`src/rtl/dmem_arbiter.sv`:
```
// Two-requester arbiter for the single-port data memory: CPU has fixed priority,
// the DMA gets a starvation guard and a bounded locked burst.
module dmem_arbiter #(
  parameter int unsigned AW        = 16,
  parameter int unsigned DW        = 16,
  parameter int unsigned MAX_WAIT  = 4,
  parameter int unsigned BURST_MAX = 8
) (
  input  logic          clk,
  input  logic          rst_n,
  input  logic          cpu_req,
  input  logic [AW-1:0] cpu_addr,
  input  logic [DW-1:0] cpu_wdata,
  input  logic          cpu_wen,
  output logic          cpu_gnt,
  output logic          cpu_stall,
  output logic          cpu_rvalid,
  output logic [DW-1:0] cpu_rdata,
  input  logic          dma_req,
  input  logic          dma_lock,
  input  logic [AW-1:0] dma_addr,
  input  logic [DW-1:0] dma_wdata,
  input  logic          dma_wen,
  output logic          dma_gnt,
  output logic          dma_rvalid,
  output logic [DW-1:0] dma_rdata,
  output logic          mem_cs,
  output logic [AW-1:0] mem_addr,
  output logic [DW-1:0] mem_wdata,
  output logic          mem_wen,
  input  logic [DW-1:0] mem_rdata
);

  localparam int unsigned WCW = $clog2(MAX_WAIT + 1);
  localparam int unsigned BCW = $clog2(BURST_MAX + 1);

  typedef enum logic {
    ARB_CPU = 1'b0,
    ARB_DMA = 1'b1
  } arb_state_t;

  arb_state_t     r_state;
  arb_state_t     w_state_nx;
  logic [WCW-1:0] r_wait_cnt;
  logic [WCW-1:0] w_wait_nx;
  logic [BCW-1:0] r_beat_cnt;
  logic [BCW-1:0] w_beat_nx;
  logic           w_cpu_gnt;
  logic           w_dma_gnt;
  logic           w_wait_full;
  logic           w_beat_full;
  logic           r_cpu_rvalid;
  logic           r_dma_rvalid;
  logic [DW-1:0]  r_cpu_rdata;
  logic [DW-1:0]  r_dma_rdata;

  assign w_wait_full = (r_wait_cnt == WCW'(MAX_WAIT));
  assign w_beat_full = (r_beat_cnt == BCW'(BURST_MAX));

  // State, starvation counter and burst beat counter
  always_ff @(posedge clk or negedge rst_n) begin
    if (!rst_n) begin
      r_state    <= ARB_CPU;
      r_wait_cnt <= '0;
      r_beat_cnt <= '0;
    end else begin
      r_state    <= w_state_nx;
      r_wait_cnt <= w_wait_nx;
      r_beat_cnt <= w_beat_nx;
    end
  end

  // Winner selection and next-state logic
  always_comb begin
    w_state_nx = r_state;
    w_beat_nx  = r_beat_cnt;
    w_wait_nx  = r_wait_cnt;
    w_cpu_gnt  = 1'b0;
    w_dma_gnt  = 1'b0;

    if (r_state == ARB_DMA && dma_req && dma_lock) begin
      if (w_beat_full && cpu_req) begin
        w_cpu_gnt  = 1'b1;
        w_state_nx = ARB_CPU;
        w_beat_nx  = '0;
      end else begin
        w_dma_gnt = 1'b1;
        if (!w_beat_full) w_beat_nx = r_beat_cnt + BCW'(1);
      end
    end else begin
      // Burst ended (or never started): this cycle is arbitrated normally
      w_state_nx = ARB_CPU;
      w_beat_nx  = '0;
      if (cpu_req && dma_req) begin
        if (w_wait_full) w_dma_gnt = 1'b1;
        else             w_cpu_gnt = 1'b1;
      end else if (cpu_req) begin
        w_cpu_gnt = 1'b1;
      end else if (dma_req) begin
        w_dma_gnt = 1'b1;
      end
      if (w_dma_gnt && dma_lock) begin
        w_state_nx = ARB_DMA;
        w_beat_nx  = BCW'(1);
      end
    end

    if (!rst_n) begin
      w_cpu_gnt = 1'b0;
      w_dma_gnt = 1'b0;
    end

    if (w_dma_gnt)                   w_wait_nx = '0;
    else if (dma_req && !w_wait_full) w_wait_nx = r_wait_cnt + WCW'(1);
  end

  assign cpu_gnt   = w_cpu_gnt;
  assign dma_gnt   = w_dma_gnt;
  assign cpu_stall = cpu_req & ~w_cpu_gnt;

  assign mem_cs    = w_cpu_gnt | w_dma_gnt;
  assign mem_addr  = w_dma_gnt ? dma_addr  : (w_cpu_gnt ? cpu_addr  : '0);
  assign mem_wdata = w_dma_gnt ? dma_wdata : (w_cpu_gnt ? cpu_wdata : '0);
  assign mem_wen   = w_dma_gnt ? dma_wen   : (w_cpu_gnt ? cpu_wen   : 1'b1);

  // Read return tracking; rdata passes mem_rdata through on the valid cycle and holds after
  always_ff @(posedge clk or negedge rst_n) begin
    if (!rst_n) begin
      r_cpu_rvalid <= 1'b0;
      r_dma_rvalid <= 1'b0;
      r_cpu_rdata  <= '0;
      r_dma_rdata  <= '0;
    end else begin
      r_cpu_rvalid <= w_cpu_gnt & cpu_wen;
      r_dma_rvalid <= w_dma_gnt & dma_wen;
      if (r_cpu_rvalid) r_cpu_rdata <= mem_rdata;
      if (r_dma_rvalid) r_dma_rdata <= mem_rdata;
    end
  end

  assign cpu_rvalid = r_cpu_rvalid;
  assign dma_rvalid = r_dma_rvalid;
  assign cpu_rdata  = r_cpu_rvalid ? mem_rdata : r_cpu_rdata;
  assign dma_rdata  = r_dma_rvalid ? mem_rdata : r_dma_rdata;

endmodule

```
`config.mk`:
```
export PLATFORM = ihp-sg13g2
export DESIGN_NAME = dmem_arbiter
export DESIGN_NICKNAME = d
export VERILOG_FILES = /design/src/rtl/dmem_arbiter.sv
export SDC_FILE = /design/constraint.sdc
export NUM_CORES = 1
export LEC_CHECK = 0
export ABC_AREA = 1
export BUFFER_PORTS_ARGS = -buffer_cell sg13g2_buf_2
export CORE_ASPECT_RATIO = 1.4
export CORE_MARGIN = 20
export CORE_UTILIZATION = 46
export CTS_CLUSTER_DIAMETER = 150
export CTS_CLUSTER_SIZE = 6
export DETAILED_ROUTE_END_ITERATION = 10
export GPL_ROUTABILITY_DRIVEN = 0
export PLACE_DENSITY = 0.83
export SYNTH_ARGS = -nofsm -noshare
export SYNTH_HDL_FRONTEND = slang
export SYNTH_SLANG_ARGS = --single-unit
```
`constraint.sdc`:
```
create_clock -name clk -period 1.1 [get_ports clk]
set_input_delay 0 -clock clk [delete_from_list [all_inputs] [get_ports clk]]
set_output_delay 0 -clock clk [all_outputs]
set_load 0.01 [all_outputs]
```
`ihp-sg13g2_excerpts/config.mk`:
```
# Some lines of ihp-sg13g2/config.mk
# The design's config.mk overrides what is set with ?=.
export DONT_USE_CELLS += \
sg13g2_lgcp_1 \
sg13g2_sighold \
sg13g2_slgcp_1 \
sg13g2_dfrbp_2
export IO_PLACER_V ?= Metal2
export IO_PLACER_H ?= Metal3
export CORE_MARGIN ?= 17.5
export PLACE_DENSITY ?= 0.65
export MIN_ROUTING_LAYER    ?= Metal2
export MAX_ROUTING_LAYER    ?= Metal5
```
`ihp-sg13g2_excerpts/tech.lef`:
```
# Some lines of ihp-sg13g2/lef/sg13g2_tech.lef
LAYER Metal2
  TYPE ROUTING ;
  DIRECTION VERTICAL ;
  PITCH 0.48 ;
  WIDTH 0.20 ;
END Metal2
LAYER Metal3
  TYPE ROUTING ;
  DIRECTION HORIZONTAL ;
  PITCH 0.42 ;
  WIDTH 0.20 ;
END Metal3
LAYER Metal4
  TYPE ROUTING ;
  DIRECTION VERTICAL ;
  PITCH 0.48 ;
  WIDTH 0.20 ;
END Metal4
LAYER Metal5
  TYPE ROUTING ;
  DIRECTION HORIZONTAL ;
  PITCH 0.42 ;
  WIDTH 0.20 ;
END Metal5
# Some lines of ihp-sg13g2/lef/sg13g2_stdcell.lef
SITE CoreSite
  CLASS CORE ;
  SIZE 0.48 BY 3.78 ;
END CoreSite
```
`ihp-sg13g2_excerpts/setRC.tcl`:
```
# Some lines of ihp-sg13g2/setRC.tcl
# Resistance in kohm and capacitance in pF, per um of wire. Final timing uses extracted values instead.
set_layer_rc -layer Metal2 -resistance 2.53519E-03 -capacitance 1.69121E-04
set_layer_rc -layer Metal3 -resistance 1.54329E-03 -capacitance 1.82832E-04
set_layer_rc -layer Metal4 -resistance 6.31424E-04 -capacitance 1.66454E-04
set_layer_rc -layer Metal5 -resistance 6.84051E-04 -capacitance 8.57431E-05
set_wire_rc -signal -resistance 2.07259E-03 -capacitance 1.73072E-04
set_wire_rc -clock -resistance 2.48603E-03 -capacitance 1.44812E-04
```
`ihp-sg13g2_excerpts/cells.lib`:
```
/* Excerpt of the cell library that the flow read, with its values unchanged. It holds, for a
   selection of cell families, the type with the most total area after synthesis of run 1. Some
   cells of the worst setup path after synthesis of run 1 are included. Delay tables are given for
   some arcs of that path. Where several tables fit an arc's edges, the slowest sets its delay;
   tables that set no delay on this path are left out. Everything else is left out. */
/* ihp-sg13g2/lib/sg13g2_stdcell_typ_1p20V_25C.lib */
library (sg13g2_stdcell_typ_1p20V_25C) {
  delay_model : table_lookup;
  capacitive_load_unit (1,pf);
  leakage_power_unit : "1pW";
  time_unit : "1ns";
  voltage_unit : "1V";
  nom_temperature : 25;
  nom_voltage : 1.2;
  operating_conditions (sg13g2_stdcell_typ_1p20V_25C) {
    process : 1;
    temperature : 25;
    voltage : 1.2;
  }
  lu_table_template (TIMING_DELAY_7x7ds1) {
    variable_1 : input_net_transition;
    variable_2 : total_output_net_capacitance;
  }
  cell (sg13g2_buf_1) {
    area : 7.2576;
    pin (X) {
      direction : "output";
      function : "A";
      timing () {
        related_pin : "A";
        timing_sense : positive_unate;
        timing_type : combinational;
        cell_rise (TIMING_DELAY_7x7ds1) {
          index_1 ("0.0186, 0.0966, 0.174, 0.3294, 0.6408, 1.263, 2.5074");
          index_2 ("0.001, 0.0234, 0.039, 0.0648, 0.108, 0.18, 0.3");
          values ( \
            "0.0497009, 0.115315, 0.158891, 0.230819, 0.350969, 0.551218, 0.884669", \
            "0.0829743, 0.149228, 0.192875, 0.26469, 0.385024, 0.585176, 0.91895", \
            "0.103788, 0.170779, 0.214343, 0.286279, 0.406452, 0.606907, 0.940268", \
            "0.132908, 0.202704, 0.246186, 0.317797, 0.437829, 0.63809, 0.971759", \
            "0.172056, 0.249008, 0.292117, 0.363637, 0.483223, 0.683356, 1.01661", \
            "0.224761, 0.315172, 0.358203, 0.429152, 0.5489, 0.747993, 1.08054", \
            "0.295565, 0.406667, 0.45348, 0.525325, 0.64542, 0.845755, 1.1786" \
          );
        }
      }
    }
    pin (A) {
      direction : "input";
      capacitance : 0.00226339;
    }
  }
  cell (sg13g2_buf_8) {
    area : 23.5872;
    cell_leakage_power : 692.69;
    pin (X) {
      direction : "output";
      function : "A";
    }
    pin (A) {
      direction : "input";
      capacitance : 0.00856578;
    }
  }
  cell (sg13g2_dfrbpq_1) {
    area : 48.9888;
    cell_leakage_power : 510.516;
    pin (Q) {
      direction : "output";
      function : "IQ";
      timing () {
        related_pin : "CLK";
        timing_sense : non_unate;
        timing_type : rising_edge;
        cell_rise (TIMING_DELAY_7x7ds1) {
          index_1 ("0.0186, 0.0966, 0.174, 0.3294, 0.6408, 1.263, 2.5074");
          index_2 ("0.001, 0.0234, 0.039, 0.0648, 0.108, 0.18, 0.3");
          values ( \
            "0.156312, 0.221556, 0.264872, 0.336742, 0.456284, 0.655461, 0.98727", \
            "0.193883, 0.259702, 0.303134, 0.374646, 0.494267, 0.693571, 1.02603", \
            "0.219552, 0.28525, 0.328671, 0.400172, 0.519756, 0.718981, 1.05283", \
            "0.258003, 0.323679, 0.367198, 0.438686, 0.558207, 0.75734, 1.0894", \
            "0.313349, 0.378983, 0.422406, 0.494019, 0.613563, 0.812697, 1.14462", \
            "0.389671, 0.455303, 0.498808, 0.570266, 0.689911, 0.889149, 1.22102", \
            "0.492522, 0.55849, 0.601935, 0.673454, 0.793027, 0.992345, 1.32417" \
          );
        }
      }
    }
    pin (CLK) {
      direction : "input";
      capacitance : 0.00276968;
    }
    pin (D) {
      direction : "input";
      capacitance : 0.00141962;
    }
    pin (RESET_B) {
      direction : "input";
      capacitance : 0.00508666;
    }
    ff (IQ,IQN) {
      clear : "RESET_B'";
      clocked_on : "CLK";
      next_state : "D";
    }
  }
  cell (sg13g2_mux2_1) {
    area : 18.144;
    cell_leakage_power : 246.339;
    pin (X) {
      direction : "output";
      function : "(!S*A0)+(S*A1)";
      timing () {
        related_pin : "S";
        timing_sense : negative_unate;
        timing_type : combinational;
        when : "(A0 * !A1)";
        cell_fall (TIMING_DELAY_7x7ds1) {
          index_1 ("0.0186, 0.0966, 0.174, 0.3294, 0.6408, 1.263, 2.5074");
          index_2 ("0.001, 0.0234, 0.039, 0.0648, 0.108, 0.18, 0.3");
          values ( \
            "0.138607, 0.204684, 0.240811, 0.299048, 0.395457, 0.555442, 0.821987", \
            "0.171992, 0.237997, 0.274246, 0.332492, 0.428918, 0.58914, 0.855724", \
            "0.193266, 0.259153, 0.295551, 0.353757, 0.450214, 0.610351, 0.876965", \
            "0.223782, 0.289763, 0.326061, 0.384371, 0.480781, 0.640974, 0.90745", \
            "0.268417, 0.334422, 0.370815, 0.429111, 0.525507, 0.685743, 0.952196", \
            "0.330238, 0.396961, 0.433315, 0.491585, 0.588106, 0.748273, 1.01484", \
            "0.412935, 0.481315, 0.517845, 0.576458, 0.672935, 0.833431, 1.0999" \
          );
        }
      }
    }
    pin (A0) {
      direction : "input";
      capacitance : 0.00278055;
    }
    pin (A1) {
      direction : "input";
      capacitance : 0.00288461;
    }
    pin (S) {
      direction : "input";
      capacitance : 0.00505031;
    }
  }
  cell (sg13g2_nand2_2) {
    area : 10.8864;
    cell_leakage_power : 160.595;
    pin (Y) {
      direction : "output";
      function : "!(A*B)";
    }
    pin (A) {
      direction : "input";
      capacitance : 0.00559162;
    }
    pin (B) {
      direction : "input";
      capacitance : 0.00571313;
    }
  }
}
```
Word level (Yosys, flattened, before mapping) --
Index checks and enable logic that the tools add are counted.
Storage, ports and cells: bits in registers 42, bits of input ports 87
Operators by class: reductions and logical operators 8, equal/unequal tests 4, add/sub/neg operators 2, bitwise gates (word level) 5, mux-type cells 31
Operator list (number):
- two-way mux 16 bit | 6
- two-way mux 1 bit | 20
- two-way mux 4 bit | 3
- logical AND 1 bit | 6
- two-way mux 3 bit | 2
- adder 4 x 1 -> 4 bit (second input constant) | 1
- equality test 4 bit (second input constant) | 1
- adder 3 x 1 -> 3 bit (second input constant) | 1
- bitwise AND 1 bit | 3
- equality test 3 bit (second input constant) | 1
- inequality test 3 x 2 -> 1 bit (second input constant) | 1
- inequality test 2 x 1 -> 1 bit (second input constant) | 1
- nonzero test 2 bit | 1
- logical NOT 1 bit | 1
- NOT 1 bit | 1
- OR 1 bit | 1

Logic depth before layout (Yosys ltp) --
Gate-level depths: netlist of run 1.
depth in word-level cells 7, depth in mapped cells 9

Worst setup path after synthesis of run 1 --
Ideal clock, no wire load.
kind register to register, from reg r_cpu_rvalid, in the netlist cpu_rvalid, to reg r_cpu_rdata[10], path slack 0.157 ns, data required time 0.968 ns, buffers on the path 2, data arrival time 0.811 ns, period minus slack after synthesis 0.943 ns, stages on the path, launching flop included 4, cell sequence dfrbpq_1 > buf_1 > buf_1 > mux2_1
Between the ends: word-level cells in the longest chain between the ends 1
Ends and longest elaborated chain:
- start, declared | RTL line 52 | logic r_cpu_rvalid;
- start signal, assigned | RTL line 134 | r_cpu_rvalid <= w_cpu_gnt & cpu_wen;
- two-way mux 16 bit
- named net cpu_rdata[10] | RTL line 18 | output logic [DW-1:0] cpu_rdata,
- end signal, assigned | RTL line 136 | if (r_cpu_rvalid) r_cpu_rdata <= mem_rdata;
- end, declared | RTL line 54 | logic [DW-1:0] r_cpu_rdata;
The timed path passes the listed nets, and every way through them passes these cells. A chain may end at the register's enable or synchronous reset.

Worst setup path in the final report of run 1 --
from reg r_beat_cnt[0], to out mem_wdata[13]
Between the ends: word-level cells in the longest chain between the ends 7, elaborated cells on any way between the ends 10
Ends and longest elaborated chain:
- start, declared | RTL line 46 | logic [BCW-1:0] r_beat_cnt;
- start signal, assigned | RTL line 69 | r_beat_cnt <= w_beat_nx;
- equality test 4 bit (*) | RTL line 58 | assign w_beat_full = (r_beat_cnt == BCW'(BURST_MAX));
- logical AND 1 bit (*) | RTL line 82 | if (w_beat_full && cpu_req) begin
- two-way mux 1 bit | RTL line 82
- two-way mux 1 bit | RTL line 81 | if (r_state == ARB_DMA && dma_req && dma_lock) begin
- two-way mux 1 bit | RTL line 108 | if (!rst_n) begin
- two-way mux 16 bit | RTL line 123 | assign mem_wdata = w_dma_gnt ? dma_wdata : (w_cpu_gnt ? cpu_wdata : '0);
- two-way mux 16 bit (*) | RTL line 123
- end, declared | RTL line 29 | output logic [DW-1:0] mem_wdata,
Every way passes the cells marked *; elsewhere a longest branch is shown, timed or not.

Use of the excerpt's cells after synthesis of run 1 --
Instances and area:
- dfrbpq_1 | number 42, area 2057.5 sq um
- mux2_1 | number 32, area 580.6 sq um
- nand2_2 | number 53, area 577.0 sq um
- buf_8 | number 6, area 141.5 sq um
- buf_1 | number 4, area 29.0 sq um
- other types (19) | number 104, area 903.5 sq um
- total | number 241, area 4289.2 sq um

Cell delays on the worst setup path before layout of run 1 --
Ideal clock, no wire load.
Launch: kind register to register, launch clock arrival 0.0000 ns
Arc by arc:
- dfrbpq_1 | pins CLK->Q, edges rise->rise, input slew 0.0000 ns, fanout 2, load capacitance 0.0123 pF, cell delay 0.1802 ns
- buf_1 | pins A->X, edges rise->rise, input slew 0.0605 ns, fanout 7, load capacitance 0.0329 pF, cell delay 0.1600 ns
- buf_1 | pins A->X, edges rise->rise, input slew 0.1420 ns, fanout 10, load capacitance 0.0510 pF, cell delay 0.2388 ns
- mux2_1 | pins S->X, edges rise->fall, input slew 0.2152 ns, fanout 2, load capacitance 0.0114 pF, cell delay 0.2320 ns
At the end point: data arrival time 0.8110 ns, data required time 0.9683 ns, path slack 0.1573 ns

==> flow_summary_export.csv, run 1 <==
group,metric,value,unit
timing,final_setup_violating_endpoints,36,
power_and_ir_drop,cell_leakage_power,202,nW
clock_tree,cts_tree,"built",
yosys,area_share_of_the_largest_cell_type_after_synthesis,0.480,
timing,grt_setup_unrepaired,"true",
die,die_boundary_height,154,um
yosys,synth.net_count,328,
clock_tree,clock_path_buffers,2,
final_layout,finalInstanceArea,0.00676,sq mm
die,die-area,0.0188,sq mm
die,area_inside_the_core_boundary,0.00889,sq mm
die,placement_rows,29,
clock_tree,numClockSinks,42,
timing,timing_worst_slew_pin_value,247,ps
final_layout,multi_input_area,0.00199,sq mm
yosys,ys_top_cells_by_area,"sg13g2_dfrbpq_1 48%, sg13g2_mux2_1 14%, sg13g2_nand2_2 13%",
clock_tree,clock_insertion_delay_at_the_later_pin_of_the_skew_report,220,ps
drt,routed_via_density,5.18,
timing,max_slew_margin,0.902,
setup_path,cpLargestDelayFamily,"simple AND/OR/NAND/NOR gates",
status,violations,"setup timing",
global_routing,grt_start_max_net_pins,9,
final_layout,fillers,374,
final_layout,layout.area.seq,0.00206,sq mm
yosys,post_synth_num_cell_types,24,
drt,drtPass1Iterations,4,
final_layout,antenna-diode-count,0,
yosys,synth_comb_area_leader,"simple AND/OR/NAND/NOR gates",
timing,skew,4.65,ps
setup_path,crit_path_cell_trace,"inv_4, nand2_2, nor2_2, nor2_2, nor2_2, nand2_2, buf_8, nand3_1, nand2_1, buf_2",
drt,metal3_wirelength,5630,um
placement,port-buffer-count,157,
global_routing,grt_first_pass_wirelength,18700,um
timing,finalWorstSetupSlack,-131,ps
setup_path,timing.critical_path.arrival,1230,ps
global_routing,initial_antenna_violation_count,0,
placement,detailed_place.area,0.00576,sq mm
clock_tree,buffer_type_at_the_clock_tree_root,"sg13g2_buf_4",
placement,pre_cts_ws,37.8,ps
yosys,warnings_from_yosys,1,
drt,routed_wire_length_on_metal4,204,um
setup_path,slowest_stage,"sg13g2_dfrbpq_2",
setup_path,critical_path_maximum_fanout,7,
die,number_of_i_o_pins,158,
drt,metal2Wirelength,7110,um
yosys,syn-instance-count,241,
drt,drt-initial-drc-count,136,
timing,number_of_slew_limit_violations_in_the_final_report,0,
yosys,synthSimpleGateAreaFrac,0.299,
timing,number_of_hold_violations_in_the_final_report,0,
placement,dp.final_hpwl,10100,um
yosys,post_synth.cell_area_avg,17.8,sq um
status,outcome,"complete, but fails checks",
timing,fin_crit,1230,ps
drt,routed-via-count,2434,
global_routing,grt.overflow.total,0,
setup_path,critPathMostFrequentCell,"sg13g2_nor2_2",
yosys,synth_xor_area_frac,0.0102,
setup_path,max_stage_delay,200,ps
final_layout,post_route_cells_drive_above_1_share,0.566,
global_routing,grt.total_usage,0.0930,
power_and_ir_drop,worst_supply_voltage_drop_on_vdd,4890,uV
power_and_ir_drop,p_per_area,752,mW/mm^2
yosys,postSynthRegisterBits,42,
setup_path,critical_path_rt,1100,ps
yosys,synth_compound_gate_area_share,0.0110,
die,initial_core_util,0.482,
job,drv.max_cap_violation_count,0,
clock_tree,clk_pin_slew_worst_paths,40,ps
setup_path,criticalPathCategory,"reg -> out",
drt,drc,0,
global_routing,grt_pass1_vias,2510,
clock_tree,h-tree-depth,3,
setup_path,cp-startpoint,"r_beat_cnt[0]",
final_layout,area_delta_synth_final,57.5,%
die,die_width,122,um
setup_path,path_buf_inv,3,
timing,timing.final.crit_share,1.12,
final_layout,nNetsFinal,553,
drt,detail-route-antenna-nets,0,
timing,max_fanout_violation_count,0,
drt,detail_route.wirelength,12900,um
min_path,timing.hold.worst.start,"mem_rdata[11]",
yosys,syn_area,0.00429,sq mm
setup_path,crit_path_start_kind,"flop",
yosys,ys_seq_area_frac,0.480,
yosys,synth_mux_area_frac,0.135,
min_path,worstHoldPathType,"in -> reg",
setup_path,critical_path.reg2reg.startpoint,"r_beat_cnt[0]",
die,tap-cell-count,0,
setup_path,critical_path.endpoint_type,"primary output",
drt,drt-wirelength-per-cell,27.5,um
timing,max_clock_freq,812,MHz
final_layout,layout.core_utilization,0.760,
yosys,most_area_hungry_cell_type_in_the_yosys_netlist,"sg13g2_dfrbpq_1",
clock_tree,cts-buffers-inserted,9,
[worst paths after layout]
path | end | slack (ps) | cells past startpoint
max in group asynchronous | r_dma_rdata[11] | 580 | 3
min in group asynchronous | r_cpu_rdata[9] | 190 | 2
worst min-delay path | r_cpu_rdata[11] | 20 | 2
worst min register to register | r_beat_cnt[2] | 310 | 2
worst max register to register | r_wait_cnt[2] | 0 | 10
worst max-delay path | mem_wdata[13] | -130 | 10
[registers in the layout, summed over array words and instances (netlist names)]
register	cells
r_dma_rdata	16
cpu_rvalid	1
r_beat_cnt	4
r_cpu_rdata	16
r_wait_cnt	3
r_state	1
dma_rvalid	1
[cell usage after synthesis]
| cell | n |
|---|---|
| sg13g2_nor3_2 | 1 |
| sg13g2_nand4_1 | 1 |
| sg13g2_inv_4 | 2 |
| sg13g2_nor3_1 | 1 |
| sg13g2_inv_1 | 4 |
| sg13g2_buf_1 | 4 |
| sg13g2_a22oi_1 | 1 |
| sg13g2_nor2b_1 | 1 |
| sg13g2_buf_8 | 6 |
| sg13g2_dfrbpq_1 | 42 |
| sg13g2_inv_2 | 3 |
| sg13g2_xor2_1 | 1 |
| sg13g2_nand3b_1 | 1 |
| sg13g2_nand3_1 | 35 |
| sg13g2_nor2_2 | 5 |
| sg13g2_nor2_1 | 10 |
| sg13g2_nand2_1 | 28 |
| sg13g2_xnor2_1 | 2 |
| sg13g2_a21oi_1 | 3 |
| sg13g2_buf_2 | 3 |
| sg13g2_nand2_2 | 53 |
| sg13g2_mux2_1 | 32 |
| sg13g2_o21ai_1 | 1 |
| sg13g2_buf_4 | 1 |
[cell families (layout without fill, tap and decap cells)]
kind of cell | Yosys count | after routing
compound gates | 5 | 5
mux | 32 | 32
simple gates | 136 | 136
xor+xnor | 3 | 3
flops | 42 | 42
buf+inv | 23 | 252
[layout make-up]
cell class              count  area share
repair buffers            228       0.364
clock inverters             6     0.00483
clock buffers               9      0.0193
inverters                   9      0.0118
flip-flops and latches     42       0.306
multi-input cells         176       0.295
[layout by cell type (no fill, tap or decap), types with 3 or more instances in the layout]
| cell | netlist | routed |
|---|---|---|
| sg13g2_inv_4 | 2 | 5 |
| sg13g2_mux2_1 | 32 | 32 |
| sg13g2_dfrbpq_2 | 0 | 4 |
| sg13g2_nand2_2 | 53 | 59 |
| sg13g2_buf_8 | 6 | 16 |
| sg13g2_nor2_1 | 10 | 7 |
| sg13g2_buf_4 | 1 | 10 |
| sg13g2_nor2_2 | 5 | 8 |
| sg13g2_nand3_1 | 35 | 35 |
| sg13g2_buf_2 | 3 | 158 |
| sg13g2_dlygate4sd3_1 | 0 | 19 |
| sg13g2_buf_1 | 4 | 32 |
| sg13g2_nand2_1 | 28 | 22 |
| sg13g2_a21oi_1 | 3 | 3 |
| sg13g2_inv_1 | 4 | 8 |
| sg13g2_dfrbpq_1 | 42 | 38 |
[routing by layer]
layer	GRT usage	vias up	share of wire
Metal5	0	-	0
Metal4	0	0	0.016
Metal3	0.145	56	0.43
Metal2	0.236	1097	0.55
Metal1	-	1281	-
[worst register-to-register path: stages (launching register included)]
cell and delay (ps):
sg13g2_dfrbpq_2 200, sg13g2_inv_4 30, sg13g2_nand2_2 60, sg13g2_nor2_2 70
sg13g2_nor2_2 60, sg13g2_nor2_2 80, sg13g2_nand2_2 180, sg13g2_nand2_2 120
sg13g2_inv_4 50, sg13g2_buf_8 80, sg13g2_nor2_1 50
[timing repair]
item / CTS / global route
resized for setup: 26 / 23
setup buffers: 16 / 9
setup endpoints to repair: 37 / 37
endpoints found under the hold margin: 30 / 0
hold buffers: 19 / 0
pin swaps: 3 / 8
[metrics by stage]
step	power [mW]	hold slack (ps)	cells	setup TNS, ps
after global placement	4.09	173	412	0
after detailed placement	4.15	172	412	0
after CTS	4.93	15.3	461	-2790
after global routing	5.30	6.04	470	-7240
after floorplan	3.47	72.5	241	0
final	5.08	21.7	470	-3910
[power by group]
part	internal, mW	switching [mW]
Clock	0.317	0.342
Combinational	0.883	0.771
Sequential	2.66	0.105
Total	3.86	1.22
Note: power is estimated with default switching activity, not from simulation.
==> inputs of run 2 (changes only) <==
--- a/config.mk
+++ b/config.mk
@@ -8,7 +8,7 @@
 export ABC_AREA = 1
 export BUFFER_PORTS_ARGS = -buffer_cell sg13g2_buf_2
 export CORE_ASPECT_RATIO = 1.4
-export CORE_MARGIN = 20
+export CORE_MARGIN = 22
 export CORE_UTILIZATION = 46
 export CTS_CLUSTER_DIAMETER = 150
 export CTS_CLUSTER_SIZE = 6
==> flow_summary_export.csv, run 2 (synthesis results as in run 1) <==
group,metric,value,unit
clock_tree,clock_path_buffers,2,
placement,dp.final_hpwl,10100,um
drt,routed-via-count,2566,
final_layout,antenna-diode-count,0,
placement,port-buffer-count,157,
timing,finalWorstSetupSlack,-182,ps
timing,max_fanout_violation_count,0,
clock_tree,buffer_type_at_the_clock_tree_root,"sg13g2_buf_4",
die,area_inside_the_core_boundary,0.00920,sq mm
timing,fin_crit,1280,ps
final_layout,multi_input_area,0.00199,sq mm
power_and_ir_drop,worst_supply_voltage_drop_on_vdd,5320,uV
drt,detail_route.wirelength,14400,um
final_layout,area_delta_synth_final,63.8,%
setup_path,setup.reg_to_reg.worst_slack,-110,ps
global_routing,grt.total_usage,0.0982,
setup_path,critical_path_rt,1100,ps
clock_tree,h-tree-depth,3,
drt,routed_via_density,5.30,
setup_path,critical_path_maximum_fanout,8,
die,tap-cell-count,0,
min_path,min_path_cells,4,
global_routing,grt.overflow.total,0,
die,die-area,0.0199,sq mm
min_path,hold_path_end,"r_wait_cnt[2]",
setup_path,timing.critical_path.arrival,1280,ps
final_layout,layout.cells.most_common,"sg13g2_buf_2",
min_path,timing.hold.worst.start,"dma_req",
clock_tree,clock_insertion_delay_at_the_later_pin_of_the_skew_report,230,ps
die,initial_core_util,0.466,
global_routing,grt_pass1_vias,2556,
die,placement_rows,30,
timing,number_of_slew_limit_violations_in_the_final_report,0,
timing,grt_setup_unrepaired,"true",
timing,max_slew_margin,0.906,
clock_tree,clk_pin_slew_worst_paths,50,ps
status,violations,"setup timing",
clock_tree,numClockSinks,42,
setup_path,reg2reg_depth,12,
setup_path,critical_path.reg2reg.startpoint,"r_state",
timing,number_of_hold_violations_in_the_final_report,0,
final_layout,layout.area.seq,0.00207,sq mm
clock_tree,cts_tree,"built",
global_routing,initial_antenna_violation_count,0,
timing,timing_worst_slew_pin_value,236,ps
setup_path,critical_path.endpoint_type,"primary output",
die,die_boundary_height,158,um
drt,detail-route-antenna-nets,0,
final_layout,fillers,379,
timing,timing.final.crit_share,1.17,
clock_tree,cts-buffers-inserted,9,
drt,drc,0,
timing,skew,9.34,ps
min_path,worstHoldPathType,"in -> reg",
timing,max_clock_freq,780,MHz
drt,drtPass1Iterations,4,
drt,drt-wirelength-per-cell,29.7,um
die,number_of_i_o_pins,158,
timing,finalSetupTns,-5190,ps
job,drv.max_cap_violation_count,0,
global_routing,grt_start_max_net_pins,9,
final_layout,layout.cells.most_common_list,"157 x sg13g2_buf_2, 61 x sg13g2_nand2_2, 37 x sg13g2_dfrbpq_1",
drt,drt-initial-drc-count,227,
power_and_ir_drop,cell_leakage_power,213,nW
final_layout,nNetsFinal,567,
final_layout,layout.core_utilization,0.764,
final_layout,biggestRegsByFlops,"r_cpu_rdata: 16 flops, r_dma_rdata: 16 flops, r_beat_cnt: 4 flops",
setup_path,criticalPathCategory,"reg -> out",
die,die_width,126,um
global_routing,grt_first_pass_wirelength,20200,um
setup_path,crit-reg2reg-capture,"r_beat_cnt[0]",
status,outcome,"complete, but fails checks",
setup_path,crit_path_start_kind,"flop",
power_and_ir_drop,p_per_area,732,mW/mm^2
final_layout,post_route_cells_drive_above_1_share,0.566,
timing,final_setup_violating_endpoints,39,
[run 2: worst max path at each step]
stage / start / endpoint / slack (ps) / cells past startpoint
global route: r_beat_cnt[0] / mem_addr[2] / -270 / 10
finish: r_state / mem_addr[2] / -180 / 10
CTS: r_beat_cnt[1] / mem_addr[7] / -110 / 10
detailed placement: r_state / mem_addr[4] / 80 / 8
floorplan: cpu_rvalid / r_cpu_rdata[10] / 160 / 3
global placement: r_state / mem_addr[7] / 90 / 8
[run 2: power by group]
group	switching, mW	internal [mW]	total, mW
Clock	0.364	0.317	0.682
Combinational	0.791	0.909	1.70
Sequential	0.105	2.66	2.76
Total	1.26	3.88	5.15
[run 2: area by class of cell]
cell class / instances / share of cell area
clock inverter: 6 / 0.00465
sequential: 42 / 0.294
clock buffer: 9 / 0.0186
multi-input combinational: 176 / 0.283
inverter: 9 / 0.0111
timing repair buffer: 242 / 0.389
[run 2: what timing repair did]
action | 4_1_cts | 5_1_grt
setup buffers | 43 | 5
endpoints found under the setup margin | 36 | 53
resized for setup | 38 | 26
hold buffers | 18 | 2
pin swaps | 10 | 10
endpoints found under the hold margin | 30 | 5
[run 2: worst max-delay path: stages (launching register included)]
cell,delay [ps]
sg13g2_dfrbpq_2,190
sg13g2_nand3_1,90
sg13g2_buf_2,100
sg13g2_nor2_2,60
sg13g2_buf_1,90
sg13g2_nor2_2,40
sg13g2_nand2_2,90
sg13g2_buf_8,110
sg13g2_nand3_1,120
sg13g2_nand2_2,60
sg13g2_buf_2,90
[run 2: through the flow]
stage	power (mW)	hold WS [ps]	cells	instance area, sq um	setup WS, ps
4_1_cts	5.01	0.290	487	6850	-109
3_3_place_gp	4.10	174	412	5760	92.0
3_5_place_dp	4.14	177	412	5760	79.0
6_report	5.15	79.6	484	7030	-182
5_1_grt	5.36	75.6	484	7030	-269
2_1_floorplan	3.47	72.5	241	4290	157
[run 2: per-layer routing]
metal | track usage | routed length [um] | vias up
Metal1 | - | - | 1306
Metal2 | 0.268 | 7700 | 1179
Metal3 | 0.141 | 6130 | 81
Metal4 | 0.00247 | 567 | 0
Metal5 | 0 | 0 | -
